### src/rtl/pir_input_conditioner.sv
// PIR sensor front end: synchronize, debounce, warm-up lockout, and
// per-zone rising-edge events held pending until the alarm controller accepts them.
module pir_input_conditioner #(
    parameter int DEBOUNCE_CYCLES = 4,
    parameter int WARMUP_CYCLES   = 8
) (
    input  logic       clk,
    input  logic       rst_n,
    input  logic       turn,
    input  logic       pir_sensor_1,
    input  logic       pir_sensor_2,
    input  logic       pir_sensor_3,
    input  logic       motion_ready,
    output logic       motion_valid,
    output logic [2:0] motion_zone,
    output logic [2:0] motion_level,
    output logic [1:0] zone_count,
    output logic       armed
);

    localparam int DW = (DEBOUNCE_CYCLES > 1) ? $clog2(DEBOUNCE_CYCLES) : 1;
    localparam int WW = (WARMUP_CYCLES > 1) ? $clog2(WARMUP_CYCLES) : 1;

    typedef enum logic [1:0] {
        OFF    = 2'd0,
        WARMUP = 2'd1,
        ARMED  = 2'd2
    } state_t;

    state_t state, state_next;

    logic [2:0]         s1, s2;
    logic [2:0]         level, level_next;
    logic [2:0][DW-1:0] cnt, cnt_next;
    logic [WW-1:0]      wcnt, wcnt_next;
    logic [2:0]         pending, pending_next;

    logic [2:0]         deb_level;
    logic [2:0][DW-1:0] deb_cnt;
    logic [2:0]         tog;
    logic [2:0]         rise;
    logic               ack;

    // Free-running debounce result; the FSM decides whether it is used.
    always_comb begin
        deb_level = level;
        deb_cnt   = cnt;
        tog       = '0;
        for (int i = 0; i < 3; i++) begin
            if (s2[i] != level[i]) begin
                if (cnt[i] == DW'(DEBOUNCE_CYCLES - 1)) begin
                    deb_level[i] = ~level[i];
                    deb_cnt[i]   = '0;
                    tog[i]       = 1'b1;
                end else begin
                    deb_cnt[i] = cnt[i] + 1'b1;
                end
            end else begin
                deb_cnt[i] = '0;
            end
        end
    end

    assign rise = tog & ~level;
    assign ack  = motion_valid & motion_ready;

    always_comb begin
        state_next   = state;
        level_next   = level;
        cnt_next     = cnt;
        wcnt_next    = wcnt;
        pending_next = pending;
        unique case (state)
            OFF: begin
                level_next   = '0;
                cnt_next     = '0;
                pending_next = '0;
                wcnt_next    = '0;
                if (turn) state_next = WARMUP;
            end
            WARMUP: begin
                level_next = deb_level;
                cnt_next   = deb_cnt;
                if (wcnt == WW'(WARMUP_CYCLES - 1)) begin
                    state_next = ARMED;
                end else begin
                    wcnt_next = wcnt + 1'b1;
                end
            end
            ARMED: begin
                level_next   = deb_level;
                cnt_next     = deb_cnt;
                pending_next = (ack ? 3'b000 : pending) | rise;
            end
            default: begin
                state_next = OFF;
            end
        endcase
        if (!turn) begin
            state_next   = OFF;
            level_next   = '0;
            cnt_next     = '0;
            wcnt_next    = '0;
            pending_next = '0;
        end
    end

    always_ff @(posedge clk) begin
        if (!rst_n) begin
            state <= OFF;
        end else begin
            state <= state_next;
        end
    end

    always_ff @(posedge clk) begin
        if (!rst_n) begin
            s1      <= '0;
            s2      <= '0;
            level   <= '0;
            cnt     <= '0;
            wcnt    <= '0;
            pending <= '0;
        end else begin
            s1      <= {pir_sensor_3, pir_sensor_2, pir_sensor_1};
            s2      <= s1;
            level   <= level_next;
            cnt     <= cnt_next;
            wcnt    <= wcnt_next;
            pending <= pending_next;
        end
    end

    assign armed        = (state == ARMED);
    assign motion_valid = |pending;
    assign motion_zone  = pending;
    assign motion_level = armed ? level : 3'b000;
    assign zone_count   = 2'(motion_level[0]) + 2'(motion_level[1])
                        + 2'(motion_level[2]);

endmodule

### config.mk
export PLATFORM = ihp-sg13g2
export DESIGN_NAME = pir_input_conditioner
export DESIGN_NICKNAME = d
export VERILOG_FILES = /design/src/rtl/pir_input_conditioner.sv
export SDC_FILE = /design/constraint.sdc
export NUM_CORES = 1
export LEC_CHECK = 0
export BUFFER_PORTS_ARGS = -buffer_cell sg13g2_buf_2
export CORE_MARGIN = 20
export CORE_UTILIZATION = 45
export CTS_BUF_LIST = sg13g2_buf_8
export CTS_CLUSTER_SIZE = 7
export DETAILED_ROUTE_END_ITERATION = 16
export PLACE_DENSITY_LB_ADDON = 0.08
export SYNTH_ARGS = -nofsm -noshare
export SYNTH_HDL_FRONTEND = slang
export SYNTH_SLANG_ARGS = --single-unit
### constraint.sdc
create_clock -name clk -period 1 [get_ports clk]
set_clock_uncertainty 0.1 [all_clocks]
set_input_delay 0.15 -clock clk [delete_from_list [all_inputs] [get_ports clk]]
set_output_delay 0.15 -clock clk [all_outputs]
set_load 0.005 [all_outputs]
# Word-level counts from Yosys, hierarchy flattened
# Index checks and enable logic that the tools add are counted.
dict set report op_classes {
  reduce_logical 12
  n_mux 27
  n_eq_ne 17
  bitwise_logic 8
  add_sub_neg 6
}
# cell count
set op_table {}
lappend op_table {{$pmux 3 s2} 3}
lappend op_table {{$mux 2} 7}
lappend op_table {{$mux 1} 12}
lappend op_table {{$ne 2x1->1 const B} 6}
lappend op_table {{$pmux 6 s2} 1}
lappend op_table {{$mux 3} 3}
lappend op_table {{$reduce_and 3->1} 3}
lappend op_table {{$eq 2x2->1 const B} 4}
lappend op_table {{$add 2x1->2 const B} 3}
lappend op_table {{$pmux 2 s3} 1}
lappend op_table {{$reduce_and 2->1} 3}
lappend op_table {{$reduce_bool 2->1} 3}
lappend op_table {{$ne 2x2->1 const B} 2}
lappend op_table {{$not 1->1} 4}
lappend op_table {{$add 3x1->3 const B} 1}
lappend op_table {{$and 3x3->3} 1}
lappend op_table {{$eq 3x3->1 const B} 1}
lappend op_table {{$ne 1x1->1} 3}
lappend op_table {{$not 3->3} 1}
lappend op_table {{$or 3x3->3} 1}
lappend op_table {{$reduce_or 3->1} 1}
lappend op_table {{$add 1x1->2} 1}
lappend op_table {{$add 2x1->2} 1}
lappend op_table {{$eq 2x1->1 const B} 1}
lappend op_table {{other kinds (3)} 3}
dict set report word_totals {
  inputBits 7
  reg_bits 23
}

# Logic depth before layout (Yosys ltp)
# Gate-level depths: netlist of the first run.
dict set report logic_depth {
  depth_word 6
  ltp_mapped 6
}

# Worst setup path before layout of the first run
# No wires, ideal clock.
dict set report synth_path {
  path_type {register to register}
  startpoint {reg state[0]}
  endpoint {reg cnt[1] in the netlist's numbering}
  path_buffers 2
  stages_incl_launch_ff 7
  setup_time_ns 0.120
  arrival_ns 0.642
  period_less_slack_ns 0.861
  path_slack_ns 0.139
  required_time_ns 0.780
  path_cell_list {dfrbpq_1 buf_16 and2_1 buf_8 nor4_2 a21oi_1 nor2_2}
}
dict set report synth_between {
  elab_chain_len 3
}
# item line
set synth_lines {}
lappend synth_lines {{from (decl)} 30} ;# state_t state, state_next;
lappend synth_lines {{from (signal assigned)} 112} ;# state <= state_next;
lappend synth_lines {{$eq 2x2->1 / $eq 2x1->1 (equally long branches)} 73} ;# unique case (state)
lappend synth_lines {{$reduce_or 2->1 (no line)} n/a}
lappend synth_lines {{$pmux 6 s2 / $reduce_bool 2->1 (equally long branches)} n/a}
lappend synth_lines {{to (signal assigned)} 128} ;# cnt <= cnt_next;
lappend synth_lines {{to (decl)} 34} ;# logic [2:0][DW-1:0] cnt, cnt_next;
# Parallel ways exist; a longest one is shown, timed or not.
# A chain may end at the register's enable or synchronous reset.

# Worst setup path after layout of the first run
dict set report layout_path {
  startpoint {reg state[1]}
  endpoint {out motion_level[1]}
}
dict set report layout_between {
  elab_chain_len 2
}
# item line
set layout_lines {}
lappend layout_lines {{$eq 2x2->1} 134} ;# assign armed = (state == ARMED);
lappend layout_lines {{$mux 3} 137} ;# assign motion_level = armed ? level : 3'b000;
lappend layout_lines {{to (decl)} 16} ;# output logic [2:0] motion_level,
# Every way passes these cells.

==> impl_results.md, run 1 <==
* Run status: completed
* Area leader, netlist: dfrbpq_1
* DR iter-0 viols at 74
* Post-Syn Area at 2190 sq um
* Crit start category: flip-flop
* FF+latch count, synth at 23
* Slew margin rel. at 93.2%
* H-tree depth at 2
* Die width at 110 microns
* Hpwl dp at 2660 microns
* Clock Path Buffers at 2
* MaxCap Viol Count at 0
* Share of cells above drive strength 1 at about 22%
* Vias per cell at between 5 and 6
* DRT Pass-1 Iters at 4
* Worst-path clk slew at 0.03 ns
* Rows at 17
* Clk sinks at 23
* Crit-path max FO at 6
* Core footprint at 4470 sq um
* Global-route wire length before repair at between 5000 and 6000 microns
* Root Driver: buf_8
* Die ar. at 12000 sq um
* Crit path time final at approximately 0.97 ns
* Insertion delay to the later sink of the worst-skew pair at between 0.1 and 0.15 ns
* Routed length per instance at 19.1 microns
* Layout net count at 193
* Hold_buf cts at 0
* Util after Layout at 60.8%
* N_diodes at 0
* # Taps at 0
* Max Clk Rate at 1.03 GHz
* Max VDD drop at 5160 uV
* DRC at 0
* CTS tree: built
* Reg2reg path depth at 6
* Setup CP Type: reg -> out
* ANT nets after route at 0
* Top post-synthesis cells by area: dfrbpq_1, a21oi_1, o21ai_1
* Arr. time, crit path at 0.72 ns
* Largest net degree at the start of global routing at 8
* Min-Delay Path Class: in -> reg
* Share of the synthesized area in the top cell type at between 50% and 60%
* Vias at 985
* Placer congestion estimate at 0.483
* Synth Instances at between 100 and 150
* GRT Total Usage at between 4 and 5%
* Hold depth at 2
* CP endpoint kind: output port
* Initial antenna violation count at 0
* Final setup margin at between 0.03 and 0.04 ns
* Initial core utilization at 49.0%
* I/O Buffers at 16
* Slew Viols, Final at 0
* Gr ovfl total at 0
* Unique masters post-synth at 30
* Drt total wl at 3540 microns
* I/O Pins at 17
* Worst slack, placed at 0.0364 ns
* Slew @ Worst Pin at 0.171 ns
* Tcrit/Tclk final at a little under 100%
* Vias in the first global route at 988
* CTS Buf Count at 5
* Leakage power at 122 nW
* Avg Cell Area, Syn at 17.2 sq um
* Seq/Total Area, Yosys at 51.5%
* Req. time, crit path at 0.75 ns
* Final setup viols at 0
* Die Ht at around 110 microns
* Power density over the cells at ~700 nW/um^2
* Area delta synth->final at 24.1%
* Yosys warns at 1
* RSZ-0062 raised after global routing: true
* Fin. Hold Viols at 0
* Max-fanout violation count at 0
==> critical path, stage by stage (launching register included) <==
cell	delay, ns
dfrbpq_2	0.20
buf_8	0.08
nand2_2	0.08
inv_4	0.05
and2_1	0.09
buf_2	0.07
==> what timing repair did <==
item | 4_1_cts | 5_1_grt
endpoints found under the setup margin | 6 | 10
setup buffers | 6 | 2
resized for setup | 5 | 5
pin swaps | 1 | 3
==> placed cells by master (no fill, tap or decap) <==
cell type	instances
dfrbpq_1	19
nand2_2	2
or3_1	2
a22oi_1	3
a21o_1	2
xor2_1	1
and4_1	1
or2_1	1
inv_1	5
nor3_1	3
nand4_1	2
xnor2_1	5
a221oi_1	1
buf_2	22
inv_4	2
tiehi	23
mux2_1	2
nand3_1	2
nor2b_1	8
a21oi_1	12
inv_2	1
buf_1	9
buf_8	8
nor2_2	1
nor2_1	7
o21ai_1	11
nor4_1	1
dfrbpq_2	4
and2_1	10
nor4_2	1
nand2_1	11
nand2b_1	3
==> final timing paths <==
check                                      startpoint                   to  slack [ns]
worst max-delay path            state[1]$_SDFFE_PN0P_      motion_level[1]        0.03
worst min-delay path                     pir_sensor_2     s1[1]$_SDFF_PN0_        0.06
worst max register to register  state[1]$_SDFFE_PN0P_  cnt[5]$_SDFFE_PN0P_        0.04
worst min register to register       s1[1]$_SDFF_PN0_     s2[1]$_SDFF_PN0_        0.16
==> where the power goes <==
| group | internal (mW) | switching, mW | total (mW) |
|---|---|---|---|
| clock | 0.371 | 0.218 | 0.589 |
| sequential | 1.26 | 0.00666 | 1.27 |
| combinational | 0.0197 | 0.0302 | 0.0499 |
| total | 1.65 | 0.254 | 1.91 |
==> flip-flops by register name, indices dropped and copies added, names as in the netlist <==
register     flops
s2               3
wcnt             3
state            2
motion_zone      3
cnt              6
level            3
s1               3
==> cells in the mapped netlist (all sizes together) <==
master,n
dfrbpq,23
nand2,13
a21oi,12
o21ai,11
and2,10
nor2,8
nor2b,8
inv,7
xnor2,5
buf,4
a22oi,3
nand2b,3
nor3,3
a21o,2
mux2,2
nand3,2
nand4,2
nor4,2
or3,2
a221oi,1
and4,1
or2,1
tiehi,1
xor2,1
==> per-stage QoR <==
step / cell area, sq um / std cells / setup TNS (ns) / power, mW / hold slack [ns]
global route: 2720 / 185 / -0.120 / 1.97 / 0.0540
finish: 2720 / 185 / 0 / 1.91 / 0.0613
floorplan: 2350 / 149 / 0 / 1.32 / 0.137
CTS: 2680 / 183 / 0 / 1.93 / 0.0547
global placement: 2500 / 172 / 0 / 1.33 / 0.150
detailed placement: 2500 / 172 / 0 / 1.33 / 0.153
==> layer usage <==
layer | routed length [microns] | vias up | track usage (%) | part of all wire (%)
Metal1 | - | 541 | - | -
Metal2 | 1900 | 421 | 10.9 | 54
Metal3 | 1510 | 23 | 7.06 | 43
Metal4 | 126 | 0 | 0 | 3.6
Metal5 | 0 | - | 0 | 0
==> area by class of cell <==
| class | instances | area, sq um |
|---|---|---|
| Clock buffer | 5 | 118 |
| Inverter | 7 | 50.8 |
| Fill cell | 246 | 1750 |
| Tie cell | 23 | 167 |
| Clock inverter | 1 | 5.44 |
| Multi-Input combinational cell | 92 | 907 |
| Sequential cell | 23 | 1130 |
| Timing Repair Buffer | 34 | 336 |
==> logic make-up after synthesis <==
| group | share of synthesized area, % |
|---|---|
| XOR/XNOR | 3.98 |
| buffers and inverters | 6.79 |
| flip-flops | 51.5 |
| other | 0.331 |
| multiplexers | 1.66 |
| AND/OR/NAND/NOR | 23.0 |
| AO/OA/AOI/OAI | 12.8 |
Power figures use the tool's default switching activity.
==> run 2, diff against run 1 <==
- BUFFER_PORTS_ARGS: -buffer_cell sg13g2_buf_2 -> default
- DONT_BUFFER_PORTS: default -> 1
==> impl_results.md, run 2 (synthesis gave the netlist of run 1 again) <==
* Clk sinks at 23
* Layout net count at 177
* Crit start category: flip-flop
* Fillers at 252
* Slew margin rel. at 92.7%
* Routed length per instance at 20.4 microns
* R2R setup slack at 0.04 ns
* RR Endpoint: cnt[5]$_SDFFE_PN0P_
* Min-Delay Path Class: in -> reg
* Largest net degree at the start of global routing at 9
* Initial core utilization at 49.0%
* Crit-path max FO at 4
* Metal3 WL post-DR at roughly 1500 microns
* Max VDD drop at around 11000 uV
* Global-route wire length before repair at 5640 microns
* DRT Pass-1 Iters at 4
* Max reg flops at 6
* Vias in the first global route at ~890
* Max-fanout violation count at 0
* Slew Viols, Final at 0
* Share of cells above drive strength 1 at 11.2%
* Commonest non-fill, non-tap cell in the layout: tiehi
* Vias at 900
* WL Metal2 at 1880 microns
* DR iter-0 viols at 68
* Reg2reg path depth at 6
* Worst r2r src: state[0]$_SDFFE_PN0P_
* Setup TNS at 0 ns
* Rows at 17
* Setup CP Type: reg -> reg
* Placer congestion estimate at between 0.4 and 0.5
* Crit path time final at 0.955 ns
* Vias per cell at 5.33
* Run status: completed
* Max Clk Rate at 1.05 GHz
* Req. time, crit path at 0.92 ns
* Initial antenna violation count at 0
* Worst hold margin at 0.00234 ns
* RSZ-0062 raised after global routing: false
* DRC at 0
* Final setup viols at 0
* Clock Path Buffers at 2
* Insertion delay to the later sink of the worst-skew pair at about 0.14 ns
* Multi-input gate area at 916 sq um
* CTS tree: built
* Die ar. at 12000 sq um
* N_diodes at 0
* Highest Signal Layer: Metal4
* Sequential Area at 1130 sq um
* Core footprint at 4470 sq um
* CTS Buf Count at 5
* Root Driver: buf_8
* GRT Total Usage at 4.24%
* Metal4 WL at around 81 microns
* Hold Path End: s2[2]$_SDFF_PN0_
* Leakage power at 128 nW
* Die Ht at 110 microns
* Tcrit/Tclk final at 95.5%
* Area delta synth->final at 17.9%
* Worst hold start: rst_n
* MaxCap Viol Count at 0
* Power density over the cells at approximately 750 nW/um^2
* CP endpoint kind: flip-flop
* ANT nets after route at 0
* Hpwl dp at 2620 microns
* # Taps at 0
* Worst-path clk slew at 0.03 ns
* Drt total wl at approximately 3500 microns
* Die width at 110 microns
* H-tree depth at 2
* Largest Register: cnt
* I/O Buffers at 0
* Arr. time, crit path at approximately 0.88 ns
* Gr ovfl total at 0
* Slew @ Worst Pin at approximately 0.18 ns
* Most frequent cells in the layout: tiehi, dfrbpq_1, buf_1
* Hold depth at 1
* I/O Pins at 17
* Fin. Hold Viols at 0
[run 2: worst max-delay path: stages, from the launching register on]
cell and delay (ns):
dfrbpq_2 0.19, buf_8 0.08, buf_1 0.08, xnor2_1 0.11, nand2b_1 0.09, a21o_1 0.12
a21oi_1 0.06
[run 2: stage by stage]
step	util, %	cell area, sq um	power (mW)	cells	setup slack (ns)
floorplan	-	2350	1.32	149	0.139
global route	57.7	2580	1.97	169	0.00259
finish	57.7	2580	1.93	169	0.0450
global placement	52.3	2340	1.32	155	0.0539
detailed placement	52.3	2340	1.32	155	0.0483
CTS	56.6	2530	1.93	165	0.00450
[run 2: layout make-up]
cell class,count,share of cell area [%]
Sequential cell,23,43.9
Timing Repair Buffer,18,7.10
Inverter,7,2.25
Tie cell,23,6.47
Clock buffer,5,4.57
Multi-Input combinational cell,92,35.5
Clock inverter,1,0.211
[run 2: timing repair]
action,in CTS,in global routing
setup endpoints to repair,4,11
gates resized for setup,3,5
pin swaps,1,0
setup buffers,1,4
hold endpoints to repair,5,0
hold buffers,4,0
[run 2: how the worst max path moves through the flow]
stage / from / end / slack (ns) / cells after the start
2_1_floorplan: state[0]$_SDFFE_PN0P_ / cnt[1]$_SDFFE_PN0P_ / 0.14 / 6
4_1_cts: state[0]$_SDFFE_PN0P_ / motion_level[0] / 0.005 / 5
6_report: state[0]$_SDFFE_PN0P_ / cnt[5]$_SDFFE_PN0P_ / 0.04 / 6
5_1_grt: state[0]$_SDFFE_PN0P_ / motion_level[0] / 0.003 / 5
3_3_place_gp: state[1]$_SDFFE_PN0P_ / motion_zone[2]$_SDFFE_PN0P_ / 0.05 / 5
3_5_place_dp: state[1]$_SDFFE_PN0P_ / motion_zone[2]$_SDFFE_PN0P_ / 0.05 / 5
[run 2: routing by layer]
layer / global-route usage (%) / vias up
Metal5: 0 / -
Metal1: - / 510
Metal2: 10.9 / 362
Metal4: 0 / 0
Metal3: 6.62 / 28
[run 2: where the power goes]
group | total, mW | switching (mW) | internal, mW
sequential | 1.27 | 0.00553 | 1.26
clock | 0.598 | 0.227 | 0.371
combinational | 0.0613 | 0.0334 | 0.0279
==> run 3, diff against run 2 <==
- PLACE_DENSITY_LB_ADDON: 0.08 -> default
==> impl_results.md, run 3 (synthesis gave the netlist of run 1 again) <==
* Clk sinks at 23
* DRC at 0
* ANT nets after route at 0
* Sequential Area at 1130 sq um
* Sequence of cells on the critical path: buf_2 -> xnor2_1 -> nand2b_1 -> a21o_1 -> a21oi_1
* Most frequent cells in the layout: tiehi, dfrbpq_1, o21ai_1, nand2_1, a21oi_1
* Crit path time final at approximately 0.95 ns
* Largest Register: cnt
* Routed length per instance at 20.7 microns
* H-tree depth at 2
* Leakage power at 133 nW
* Critical path depth at 5
* Worst r2r src: state[1]$_SDFFE_PN0P_
* MaxCap Viol Count at 0
* Reg2reg path depth at 5
* Arr. time, crit path at slightly below 0.9 ns
* Crit start category: flip-flop
* Max reg flops at 6
* Final setup viols at 0
* Crit path max-delay family: flip-flops
* Tcrit/Tclk final at between 90% and 100%
* Power density over the cells at 761 nW/um^2
* CTS tree: built
* Multi-input gate area at 918 sq um
* Drt total wl at around 3400 microns
* Crit-path max FO at 6
* Vias at roughly 900
* DR iter-0 viols at 55
* Fillers at 240
* DRT Pass-1 Iters at 4
* CP Buf/Inv Count at 1
* Run status: completed
* GRT Total Usage at between 4 and 5%
* R2R setup slack at 0.05 ns
* I/O Buffers at 0
* I/O Pins at 17
* Placer congestion estimate at 0.491
* Root Driver: buf_8
* RSZ-0062 raised after global routing: false
* Commonest non-fill, non-tap cell in the layout: tiehi
* Rows at 17
* Largest net degree at the start of global routing at 9
* Final setup margin at slightly above 0.05 ns
* Total power draw at 1.92 mW
* Worst slack, placed at around 0.038 ns
* Slew margin rel. at 93.9%
* Die width at 110 microns
* Setup crit start: state[1]$_SDFFE_PN0P_
* N_diodes at 0
* Slew @ Worst Pin at roughly 0.15 ns
* Die ar. at 12000 sq um
* Area delta synth->final at 15.2%
* CTS Buf Count at 5
* Die Ht at 110 microns
* Clock Path Buffers at 2
* Fin. Hold Viols at 0
* Max-fanout violation count at 0
* Insertion delay to the later sink of the worst-skew pair at 0.14 ns
* Worst-path clk slew at roughly 0.030 ns
* RR Endpoint: cnt[5]$_SDFFE_PN0P_
* Slew Viols, Final at 0
* Layout net count at between 150 and 200
* Post-CTS repair timing setup buffer count at 0
* Max VDD drop at 5140 uV
* Crit path to: cnt[5]$_SDFFE_PN0P_
* Core footprint at 4470 sq um
* Max Clk Rate at 1.05 GHz
* Global-route wire length before repair at 5510 microns
* Setup CP Type: reg -> reg
* Initial antenna violation count at 0
* Setup TNS at 0 ns
* Slowest cell on the critical path: dfrbpq_1
* Share of cells above drive strength 1 at 11.6%
* Req. time, crit path at 0.92 ns
* Initial core utilization at 49.0%
* Vias in the first global route at 889
* Gr ovfl total at 0
* Min-Delay Path Class: in -> reg
* CP max stage delay at 0.24 ns
* Vias per cell at 5.64
* # Taps at 0
* Hpwl dp at 2610 microns
* CP endpoint kind: flip-flop
-- run 3: cell count changes in the layout (fill, tap and decap cells not counted), sizes merged --
cell,change
buf,-5
-- run 3: cell type report --
class | count | area share (%)
Sequential cell | 23 | 44.9
Tie cell | 23 | 6.61
Clock inverter | 1 | 0.216
Timing Repair Buffer | 13 | 5.32
Clock buffer | 5 | 4.67
Inverter | 7 | 1.94
Multi-Input combinational cell | 92 | 36.4
-- run 3: per-layer routing --
metal / vias up / routed length [microns] / global-route usage (%)
Metal5: - / 0 / 0
Metal4: 0 / 100 / 0
Metal3: 19 / 1450 / 6.53
Metal2: 407 / 1840 / 10.6
Metal1: 499 / - / -
-- run 3: what timing repair did --
action                     in CTS  in global routing
hold endpoints to repair        6                  0
hold buffers                    4                  0
setup endpoints to repair       0                  7
gates resized for setup         0                  8
-- run 3: through the flow --
stage / util [%] / cell area [sq um] / cells / hold slack [ns]
after floorplan: - / 2350 / 149 / 0.137
after global routing: 56.4 / 2520 / 164 / 0.104
final: 56.4 / 2520 / 164 / 0.102
after global placement: 51.8 / 2320 / 154 / 0.139
after CTS: 56.0 / 2500 / 164 / 0.0936
after detailed placement: 51.8 / 2320 / 154 / 0.139
-- run 3: where the power goes --
group | total [mW] | internal [mW] | switching [mW]
Clock | 0.601 | 0.372 | 0.229
Sequential | 1.27 | 1.26 | 0.00692
Combinational | 0.0517 | 0.0219 | 0.0298
-- run 3: worst min path at each step --
| stage | start | end | cells past startpoint |
|---|---|---|---|
| detailed placement | rst_n | s2[1]$_SDFF_PN0_ | 1 |
| floorplan | rst_n | s1[0]$_SDFF_PN0_ | 1 |
| global route | motion_ready | motion_zone[2]$_SDFFE_PN0P_ | 3 |
| global placement | rst_n | s1[2]$_SDFF_PN0_ | 1 |
| finish | motion_ready | motion_zone[2]$_SDFFE_PN0P_ | 3 |
| CTS | motion_ready | motion_zone[2]$_SDFFE_PN0P_ | 3 |
-- run 3: worst reg2reg max path, delay by kind of cell (launching register included) --
family / cells / stage delay, ns
flops: 1 / 0.24
buf+inv: 1 / 0.13
simple gates: 1 / 0.09
compound gates: 2 / 0.18
xor+xnor: 1 / 0.08
